--- src/rtl/muldiv_pipeline_sequencer.sv ---
// Sequencer for the shared iterative multiplier/divider in EX: issues start/abort
// pulses, counts fixed unit latency and merges the load-use stall into one stall set.
module muldiv_pipeline_sequencer #(
  parameter int MUL_CYCLES = 2,
  parameter int DIV_CYCLES = 32,
  parameter int CNT_W      = 6
) (
  input  logic clk,
  input  logic rst,
  input  logic ex_valid,
  input  logic ex_is_mul,
  input  logic ex_is_div,
  input  logic ex_divisor_zero,
  input  logic ex_flush,
  input  logic load_use_stall,
  output logic mul_start,
  output logic div_start,
  output logic unit_abort,
  output logic stall_front,
  output logic id_ex_bubble,
  output logic ex_mem_bubble,
  output logic result_valid,
  output logic result_sel,
  output logic busy
);

  typedef enum logic [1:0] {IDLE, MUL_RUN, DIV_RUN, DONE} state_t;

  localparam logic [CNT_W-1:0] MUL_LOAD = CNT_W'(MUL_CYCLES - 1);
  localparam logic [CNT_W-1:0] DIV_LOAD = CNT_W'(DIV_CYCLES - 1);

  state_t           state, state_nx;
  logic [CNT_W-1:0] cnt, cnt_nx;
  logic             sel_q, sel_nx;
  logic             md_stall;

  always_ff @(posedge clk or posedge rst) begin
    if (rst) begin
      state <= IDLE;
      cnt   <= '0;
      sel_q <= 1'b0;
    end else begin
      state <= state_nx;
      cnt   <= cnt_nx;
      sel_q <= sel_nx;
    end
  end

  always_comb begin
    state_nx     = state;
    cnt_nx       = cnt;
    sel_nx       = sel_q;
    mul_start    = 1'b0;
    div_start    = 1'b0;
    unit_abort   = 1'b0;
    result_valid = 1'b0;
    md_stall     = 1'b0;
    unique case (state)
      IDLE: begin
        // Issue is gated by rst so no start pulse escapes while reset is held.
        if (!rst && ex_valid && (ex_is_mul || ex_is_div) && !ex_flush) begin
          md_stall = 1'b1;
          if (ex_is_div) begin
            sel_nx = 1'b1;
            if (ex_divisor_zero) begin
              state_nx = DONE;
            end else begin
              div_start = 1'b1;
              cnt_nx    = DIV_LOAD;
              state_nx  = DIV_RUN;
            end
          end else begin
            mul_start = 1'b1;
            sel_nx    = 1'b0;
            cnt_nx    = MUL_LOAD;
            state_nx  = MUL_RUN;
          end
        end
      end
      MUL_RUN, DIV_RUN: begin
        if (ex_flush) begin
          unit_abort = 1'b1;
          state_nx   = IDLE;
        end else begin
          md_stall = 1'b1;
          if (cnt == '0) state_nx = DONE;
          else           cnt_nx   = cnt - 1'b1;
        end
      end
      DONE: begin
        if (ex_flush) unit_abort   = 1'b1;
        else          result_valid = 1'b1;
        state_nx = IDLE;
      end
      default: state_nx = IDLE;
    endcase
  end

  assign stall_front   = md_stall | load_use_stall;
  assign id_ex_bubble  = load_use_stall & ~md_stall;
  assign ex_mem_bubble = md_stall;
  assign result_sel    = sel_q;
  assign busy          = (state != IDLE);

endmodule

--- config.mk ---
export PLATFORM = ihp-sg13g2
export DESIGN_NAME = muldiv_pipeline_sequencer
export DESIGN_NICKNAME = d
export VERILOG_FILES = /design/src/rtl/muldiv_pipeline_sequencer.sv
export SDC_FILE = /design/constraint.sdc
export NUM_CORES = 1
export LEC_CHECK = 0
export ABC_AREA = 0
export ABC_CLOCK_PERIOD_IN_PS = 1450
export BUFFER_PORTS_ARGS = -buffer_cell sg13g2_buf_4
export CAP_MARGIN = 20
export CORE_AREA = 24 24 87 90
export CTS_CLUSTER_DIAMETER = 200
export DETAILED_ROUTE_END_ITERATION = 10
export DIE_AREA = 0 0 111 114
export PLACE_DENSITY_LB_ADDON = 0.08
export SYNTH_ARGS = -nofsm -noshare
export SYNTH_HDL_FRONTEND = slang
export SYNTH_SLANG_ARGS = --single-unit
export TNS_END_PERCENT = 20
--- constraint.sdc ---
create_clock -name clk -period 1.45 [get_ports clk]
set_clock_uncertainty 0.1 [all_clocks]
set_input_delay 0.29 -clock clk [delete_from_list [all_inputs] [get_ports clk]]
set_output_delay 0.29 -clock clk [all_outputs]
set_load 0.05 [all_outputs]
==> results of run 1 <==
[cell usage after synthesis, drive strengths merged]
cell    count
nor3        2
nand4       1
nor2        4
a21oi       3
inv         8
a221oi      1
nand2b      6
mux2        2
a22oi       4
or2         5
dfrbpq      9
a21o        1
nor4        2
xor2        1
buf         1
or4         1
nand3b      2
and2        5
nand2       3
nor2b       4
nand3       3
o21ai       8
[registers in the layout, indices dropped and copies added, names as in the netlist]
signal      cells
result_sel      1
state           2
cnt             6
[cell families after synthesis]
| family | count (synthesis) | share of synthesized area, % |
|---|---|---|
| AND/OR/NAND/NOR | 38 | 33.7 |
| AO/OA/AOI/OAI | 17 | 15.8 |
| flip-flops | 9 | 40.8 |
| buffers and inverters | 9 | 4.87 |
| multiplexers | 2 | 3.52 |
| XOR/XNOR | 1 | 1.34 |
[per-stage QoR]
stage	setup WS, ps	util [%]	instances	hold WS [ps]	TNS (ps)
3_3_place_gp	-8.01	36.2	101	172	-8.01
3_5_place_dp	31.6	36.2	101	172	0
5_1_grt	-9.49	37.8	107	194	-9.49
2_1_floorplan	-5.63	-	76	157	-9.10
4_1_cts	11.8	37.3	105	188	0
6_report	74.2	37.8	107	182	0
[power by group]
part / internal (mW) / switching [mW]
Sequential: 0.414 / 0.0267
Clock: 0.0432 / 0.0554
Combinational: 0.100 / 0.125
Total: 0.558 / 0.207
[worst min-delay path by stage]
| stage | slack (ps) | cells past startpoint | to | start |
|---|---|---|---|---|
| 2_1_floorplan | 160 | 1 | cnt[5] | cnt[5] |
| 3_3_place_gp | 170 | 1 | cnt[5] | cnt[5] |
| 3_5_place_dp | 170 | 1 | cnt[5] | cnt[5] |
| 4_1_cts | 190 | 1 | cnt[5] | cnt[5] |
| 5_1_grt | 190 | 1 | cnt[5] | cnt[5] |
| 6_report | 180 | 1 | cnt[5] | cnt[5] |
[final cells by class]
cell class,instances,area (um2)
fillers,261,2360
multi-input cells,58,597
flip-flops and latches,9,445
repair buffers,28,321
inverters,8,43.5
clock buffers,3,27.2
clock inverters,1,5.44
[cells in the final DEF, fill, tap and decap left out, types with 3 or more instances in the layout]
| master | n |
|---|---|
| a21oi_1 | 3 |
| or2_1 | 5 |
| buf_2 | 4 |
| nor2_1 | 4 |
| nand2b_1 | 6 |
| dfrbpq_1 | 7 |
| inv_1 | 9 |
| and2_1 | 4 |
| buf_1 | 11 |
| nand3_1 | 3 |
| a22oi_1 | 4 |
| buf_4 | 16 |
| nor2b_1 | 4 |
| o21ai_1 | 8 |
[what timing repair did]
item | CTS | global route
setup buffers | 0 | 2
pin swaps | 0 | 4
endpoints found under the setup margin | 2 | 10
gates resized for setup | 1 | 3
[worst max-delay path, delay by kind of cell (launching register included)]
family / cells / cell delay [ps]
and+or+nand+nor: 4 / 450
buffers and inverters: 1 / 100
DFF: 1 / 210
AOI/OAI and AO/OA: 1 / 70
[routing by layer]
layer | vias to the layer above | wire length, um
Metal5 | - | 0
Metal1 | 331 | -
Metal4 | 0 | 44
Metal3 | 11 | 1170
Metal2 | 256 | 1130
==> flow_metrics.tcl, run 1 <==
set metrics [dict create \
    synth_seq_cells 9 \
    grt_use_total_pct 2.87 \
    setup_viol 0 \
    fanout_violations 0 \
    drt_iter0_drc 57 \
    die_area_mm2 0.0127 \
    synth_top_area_cell "dfrbpq_1" \
    drc 0 \
    cts_hold_buf 0 \
    rsz0062_at_grt "true" \
    tightestPinTransition_ps 235 \
    clock_latency_ps 160 \
    grtUsagemetal3_pct 4.89 \
    drv_cap 0 \
    num_io_pins 17 \
    reg2reg_setup_slack_ps 190 \
    core_area_mm2 0.00380 \
    critPathArrivalTime_ps 990 \
    synth_area_mm2 0.00108 \
    post-dp-hpwl_mm 1.93 \
    initial_core_util_pct 28.4 \
    slowest_stage "dfrbpq_2" \
    fmax_mhz 727 \
    drt_wl_total_mm 2.35 \
    hold_path_class "flip-flop to flip-flop" \
    grt_pass1_wl_mm 3.87 \
    power.leakage_nw 153 \
    ys_top_cells_by_area "dfrbpq_1 41%, o21ai_1 6.7%, nand2b_1 5.0%" \
    critPathCaptureType "output port" \
    clkSlewWorstSetupHoldPaths_ps 60 \
    num_vias 598 \
    grt-ovfl-total 0 \
    r2r-start "cnt[1]" \
    power.density_mw_per_mm2 532 \
    hold_viol_final 0 \
    cts_buffers 3 \
    finalPower_uw 765 \
    cts_tree "done" \
    die_h_um 114 \
    clockBufferDepth 2 \
    cp_max_fo 4 \
    antenna_cells 0 \
    tapCellCount 0 \
    ys_seq_area_share_pct 40.8 \
    timing.final.crit_period_ps 1380 \
    crit_path_end "id_ex_bubble" \
    synth_top_cell_area_share_pct 40.8 \
    grt_busiest_layer "Metal2" \
    drive_above_1_share_pct 25.2 \
    fin_area_mm2 0.00144 \
    path_class "flip-flop to output port" \
    drtPass1Iterations 4 \
    rows 16 \
    synth_warnings 1 \
    status "finished clean" \
    wl_per_cell_um 21.9 \
    finalCritPeriodShare_pct 94.9 \
    routabilityCongestion 0.504 \
    r2r_cells 5 \
    grt_max_degree 9 \
    synth_cell_types 25 \
    syn_inst 76 \
    place_area_mm2 0.00138 \
    cts_root_buffer "buf_2" \
    grt_use_metal4_pct 0 \
    nNetsFinal 116 \
    irDropWorstVdd_uv 1950 \
    startpoint_type "flip-flop" \
    metal2_usage_pct 6.83 \
    die_w_um 111 \
    crit_path_cell_trace "or2_1 -> nor3_2 -> o21ai_1 -> and2_2 -> and2_1 -> buf_4" \
    slowest_delay_ps 210 \
    ant_nets 0 \
    slew_violations 0 \
    avgSynthCellArea_um2 14.2 \
    cts.sinks 9 \
    crit_start "state[0]" \
    syn-num-nets 84 \
    portBuffers 16 \
    avgViaCountPerCell 5.59 \
    grt_antenna_before_repair 0 \
    htreeDepth 1 \
    grt_pass1_vias 636 \
    critical_path.reg2reg.endpoint "cnt[0]" \
    relSlewSlack_pct 90.6 \
    syn_to_final_growth_pct 33.1 \
    critical_path_required_ps 1060 \
]
No activity file was read; power rests on OpenSTA's default activity.
==> run 2: changes to the inputs <==
--- a/config.mk
+++ b/config.mk
@@ -13,7 +13,6 @@
 export CTS_CLUSTER_DIAMETER = 200
 export DETAILED_ROUTE_END_ITERATION = 10
 export DIE_AREA = 0 0 111 114
-export PLACE_DENSITY_LB_ADDON = 0.08
 export SYNTH_ARGS = -nofsm -noshare
 export SYNTH_HDL_FRONTEND = slang
 export SYNTH_SLANG_ARGS = --single-unit
==> run 2 against run 1 <==
Net effect: global-route usage about the same; critical path type is now flip-flop to flip-flop; first-iteration DRC count down 39%; highest routed layer unchanged; routed wire length up 7.2%.
==> flow_metrics.tcl, run 2 (synthesis gave the netlist of run 1 again) <==
set metrics [dict create \
    path_class "flip-flop to flip-flop" \
    die_h_um 114 \
    timing.critical_path.buf_inv 0 \
    crit_start "cnt[0]" \
    drt_iter0_drc 35 \
    startpoint_type "flip-flop" \
    cts_tree "done" \
    die_w_um 111 \
    critPathArrivalTime_ps 1350 \
    timing.final.crit_period_ps 1400 \
    ant_nets 0 \
    grt_pass1_wl_mm 3.88 \
    layout_commonest_cell "buf_4" \
    clockBufferDepth 2 \
    avgViaCountPerCell 5.95 \
    syn_to_final_growth_pct 32.9 \
    antenna_cells 0 \
    crit_path_cell_trace "nor4_2 -> a21oi_1 -> a221oi_1 -> mux2_2" \
    fmax_mhz 717 \
    place_area_mm2 0.00138 \
    hold_path_class "flip-flop to flip-flop" \
    grt-ovfl-total 0 \
    clock_latency_ps 160 \
    grt_pass1_vias 633 \
    cts.sinks 9 \
    cts_root_buffer "buf_2" \
    num_io_pins 17 \
    tapCellCount 0 \
    grtUsagemetal3_pct 4.38 \
    top_register "cnt" \
    num_vias 631 \
    drtPass1Iterations 4 \
    setup_viol 0 \
    fanout_violations 0 \
    critical_path_required_ps 1400 \
    finalPower_uw 766 \
    relSlewSlack_pct 83.1 \
    core_area_mm2 0.00380 \
    cts_buffers 3 \
    htreeDepth 1 \
    slowest_stage "a221oi_1" \
    slew_violations 0 \
    critical_path.top_delay_family "compound AO/OA/AOI/OAI gates" \
    fin_area_mm2 0.00144 \
    power_switching_uw 211 \
    portBuffers 16 \
    pwr-share-clk_pct 12.7 \
    grt_use_total_pct 2.83 \
    grt_use_metal4_pct 0 \
    largest_register_ffs 6 \
    tightestPinTransition_ps 424 \
    status "finished clean" \
    post-dp-hpwl_mm 2.04 \
    drt_wl_total_mm 2.51 \
    metal2_usage_pct 7.37 \
    drv_cap 0 \
    clkSlewWorstSetupHoldPaths_ps 60 \
    cp_max_fo 6 \
    routabilityCongestion 0.478 \
    hold_viol_final 0 \
    whs_ps 189 \
    layout_common_cells "15 x buf_4, 11 x buf_1, 9 x inv_1, 8 x o21ai_1, 7 x dfrbpq_1" \
    rows 16 \
    drive_above_1_share_pct 23.6 \
    r2r-start "cnt[0]" \
    dp_cells 101 \
    wl_per_cell_um 23.7 \
    fin_cells 106 \
    finalCritPeriodShare_pct 96.2 \
    drc 0 \
    cts_hold_buf 0 \
    power.density_mw_per_mm2 533 \
    switching_share_pct 27.5 \
    min-delay-start "cnt[5]" \
    internal_power_uw 556 \
    nNetsFinal 115 \
    critPathCaptureType "flip-flop" \
    die_area_mm2 0.0127 \
    grt_busiest_layer "Metal2" \
    rsz0062_at_grt "true" \
    initial_core_util_pct 28.4 \
    irDropWorstVdd_uv 1170 \
    p_comb_share_pct 29.4 \
    pwr-share-seq_pct 57.9 \
    power.leakage_nw 156 \
    grt_antenna_before_repair 0 \
    slowest_delay_ps 380 \
    grt_max_degree 7 \
]
run 2: final timing paths:
kind / slack, ps / end / depth (start not counted)
worst min-delay path: 190 / cnt[5] / 1
worst max-delay path: 50 / cnt[0] / 4
max in group asynchronous: 690 / cnt[1] / 3
worst max register to register: 50 / cnt[0] / 4
worst min register to register: 190 / cnt[5] / 1
min in group asynchronous: 310 / state[1] / 2
run 2: power by group through the flow:
stage                     logic, mW  registers (mW)  clock network (mW)
final                         0.225           0.444              0.0975
after global routing          0.245           0.449               0.109
after CTS                     0.224           0.443               0.101
after detailed placement      0.222           0.448                   0
after global placement        0.217           0.447                   0
after floorplan               0.126           0.460                   0
run 2: worst register-to-register path, stage delays in order, from the launching register on:
cell      delay, ps
dfrbpq_1        200
nor4_2          210
a21oi_1         130
a221oi_1        380
mux2_2          260
run 2: cell type report:
class | instances | area [um2]
clock buffer | 3 | 27.2
fill | 249 | 2370
inverter | 8 | 43.5
timing repair buffer | 27 | 321
multi-input combinational | 58 | 595
sequential | 9 | 445
clock inverter | 1 | 5.44
run 2: per-layer routing:
| metal | part of all wire [%] | wire (um) | vias up |
|---|---|---|---|
| Metal3 | 44 | 1110 | 8 |
| Metal1 | - | - | 329 |
| Metal4 | 1.2 | 31 | 0 |
| Metal2 | 54 | 1370 | 294 |
| Metal5 | 0 | 0 | - |
run 2: what timing repair did:
item,4_1_cts,5_1_grt
pin swaps,0,3
setup endpoints to repair,1,6
setup buffers,0,1
resized for setup,1,3
run 2: through the flow:
step           utilization (%)  TNS (ps)  setup slack (ps)
6_report                  37.8         0              54.8
4_1_cts                   37.3         0              18.8
2_1_floorplan                -     -9.10             -5.63
3_3_place_gp              36.2         0              60.7
3_5_place_dp              36.2         0              49.7
5_1_grt                   37.8     -5.57             -3.73
==> run 3: changes to the inputs <==
--- a/config.mk
+++ b/config.mk
@@ -5,7 +5,7 @@
 export SDC_FILE = /design/constraint.sdc
 export NUM_CORES = 1
 export LEC_CHECK = 0
-export ABC_AREA = 0
+export ABC_AREA = 1
 export ABC_CLOCK_PERIOD_IN_PS = 1450
 export BUFFER_PORTS_ARGS = -buffer_cell sg13g2_buf_4
 export CAP_MARGIN = 20
@@ -13,6 +13,7 @@
 export CTS_CLUSTER_DIAMETER = 200
 export DETAILED_ROUTE_END_ITERATION = 10
 export DIE_AREA = 0 0 111 114
+export HOLD_SLACK_MARGIN = 0.02
 export SYNTH_ARGS = -nofsm -noshare
 export SYNTH_HDL_FRONTEND = slang
 export SYNTH_SLANG_ARGS = --single-unit
==> run 3 against run 2 <==
Net effect: highest routed layer unchanged; first-iteration DRC count grew 130%; non-clock buffer count shrank 4; critical path type is now flip-flop to output port; sequential share of layout area shrank 0.64 points; largest cell class unchanged; clock power grew 5%; critical path depth grew 4; routed wire length shrank 4.1%; fmax grew 2.8%; largest power group is now combinational logic; sequential power grew 23%.
==> flow_metrics.tcl, run 3 <==
set metrics [dict create \
    irDropWorstVdd_uv 6810 \
    cts_tree "done" \
    clockBufferDepth 2 \
    grt_busiest_layer "Metal2" \
    layout_common_cells "26 x nand2_1, 16 x buf_4, 13 x inv_1, 11 x nand3_1, 9 x dfrbpq_1" \
    metal2_usage_pct 6.90 \
    hold_viol_final 0 \
    cts_hold_buf 0 \
    power.density_mw_per_mm2 910 \
    die_area_mm2 0.0127 \
    post-dp-hpwl_mm 1.92 \
    largest_register_ffs 6 \
    place_area_mm2 0.00140 \
    die_w_um 111 \
    fmax_mhz 737 \
    top_register "cnt" \
    critPathArrivalTime_ps 970 \
    yosys.cell_count.top_type "nand2_1" \
    drc 0 \
    routabilityCongestion 0.496 \
    finalCritPeriodShare_pct 93.6 \
    fin_area_mm2 0.00146 \
    drtPass1Iterations 4 \
    cts_buffers 3 \
    grt_antenna_before_repair 0 \
    drt_iter0_drc 82 \
    grtUsagemetal3_pct 4.75 \
    antenna_cells 0 \
    grt_use_metal4_pct 0 \
    ys_top_cells_by_area "dfrbpq_1 39%, nand2_1 18%, nand3_1 8.9%" \
    fanout_violations 0 \
    syn-num-nets 99 \
    syn_to_final_growth_pct 30.0 \
    avgViaCountPerCell 5.42 \
    slew_violations 0 \
    tapCellCount 0 \
    die_h_um 114 \
    status "finished clean" \
    clock_latency_ps 160 \
    tightestPinTransition_ps 234 \
    dp_cells 111 \
    cp_max_fo 4 \
    grt_use_total_pct 2.84 \
    yosys-top-cells-count "27 x nand2_1, 13 x inv_1, 11 x nand3_1" \
    cts.sinks 9 \
    num_vias 640 \
    grt_pass1_wl_mm 4.01 \
    synth_top_cell_area_share_pct 39.4 \
    nNetsFinal 127 \
    portBuffers 16 \
    syn_inst 91 \
    startpoint_type "flip-flop" \
    htreeDepth 1 \
    setup_viol 0 \
    clkSlewWorstSetupHoldPaths_ps 70 \
    fin_cells 118 \
    core_area_mm2 0.00380 \
    synth_area_mm2 0.00112 \
    layout_commonest_cell "nand2_1" \
    path_class "flip-flop to output port" \
    rows 16 \
    timing.final.crit_period_ps 1360 \
    synth_cell_types 19 \
    synth_top_area_cell "dfrbpq_1" \
    critical_path_required_ps 1060 \
    synth_seq_cells 9 \
    drt_wl_total_mm 2.41 \
    drv_cap 0 \
    wl_per_cell_um 20.4 \
    ant_nets 0 \
    ys.flop_type "dfrbpq_1" \
    ys_seq_area_share_pct 39.4 \
    grt-ovfl-total 0 \
    avgSynthCellArea_um2 12.3 \
    critPathCaptureType "output port" \
    power.leakage_nw 151 \
    relSlewSlack_pct 90.7 \
    grt_max_degree 9 \
    cts_root_buffer "buf_2" \
    initial_core_util_pct 29.4 \
    drive_above_1_share_pct 26.3 \
    synth_warnings 1 \
    hold_path_class "flip-flop to flip-flop" \
    num_io_pins 17 \
    grt_pass1_vias 680 \
]
## run 3: changes by cell type after synthesis, sizes merged, moves of 3 or more
cell    previous run  this run
nand3              3        11
a22oi              4         0
inv                8        14
nor2b              4         1
and2               5         0
o21ai              8         5
nor2               4         8
nand2              3        30
or2                5         0
nand2b             6         2
## run 3: path summary, 6_finish.rpt
kind / end / start / slack (ps) / cells past startpoint
hold reg to reg: result_sel / result_sel / 200 / 2
max in group asynchronous: cnt[2] / rst / 710 / 3
setup reg to reg: cnt[4] / state[1] / 230 / 7
min in group asynchronous: state[1] / rst / 240 / 2
hold / removal: result_sel / result_sel / 200 / 2
setup / recovery: id_ex_bubble / state[1] / 90 / 8
## run 3: timing repair
item	in CTS	in global routing
gates resized for setup	0	2
setup buffers	0	3
setup endpoints to repair	0	5
## run 3: cells by family (layout without fill, tap and decap cells)
family,after synthesis,in the layout,share of synthesized area (%)
AND/OR/NAND/NOR,58,58,43.8
buffers and inverters,14,41,6.97
flip-flops,9,9,39.4
AO/OA/AOI/OAI,7,7,6.00
XOR/XNOR,3,3,3.89
## run 3: power breakdown
group	total, mW	internal, mW	switching (mW)
clock	0.102	0.0433	0.0584
combinational	0.677	0.252	0.425
sequential	0.546	0.487	0.0587
## run 3: layout make-up
class / count / area, um2
Timing Repair Buffer: 23 / 283
Inverter: 14 / 79.8
Multi-Input combinational cell: 68 / 619
Clock buffer: 3 / 27.2
Sequential cell: 9 / 441
Clock inverter: 1 / 5.44
Fill cell: 267 / 2350
## run 3: critical path, stage by stage, from the launching register on
cell and delay (ps):
dfrbpq_1 210, nor2_2 100, inv_1 100, nand2_2 60
nor2_2 50, inv_2 50, nand2_2 70, nor2_2 60
buf_4 130
## run 3: metal layers
metal	part of all wire (%)	wire length (um)	vias to the layer above
Metal5	0	0	-
Metal2	50	1210	283
Metal1	-	-	352
Metal4	1.2	28	0
Metal3	49	1170	5
## run 3: per-stage QoR
stage / util (%) / worst slack, ps / hold WS [ps] / power [mW] / TNS, ps
after floorplan: - / -36.6 / 190 / 1.01 / -36.6
after detailed placement: 36.7 / 50.7 / 193 / 1.22 / 0
after global routing: 38.3 / -20.4 / 230 / 1.43 / -20.4
after global placement: 36.7 / 77.4 / 183 / 1.21 / 0
final: 38.3 / 93.2 / 204 / 1.32 / 0
after CTS: 37.5 / 29.8 / 211 / 1.32 / 0
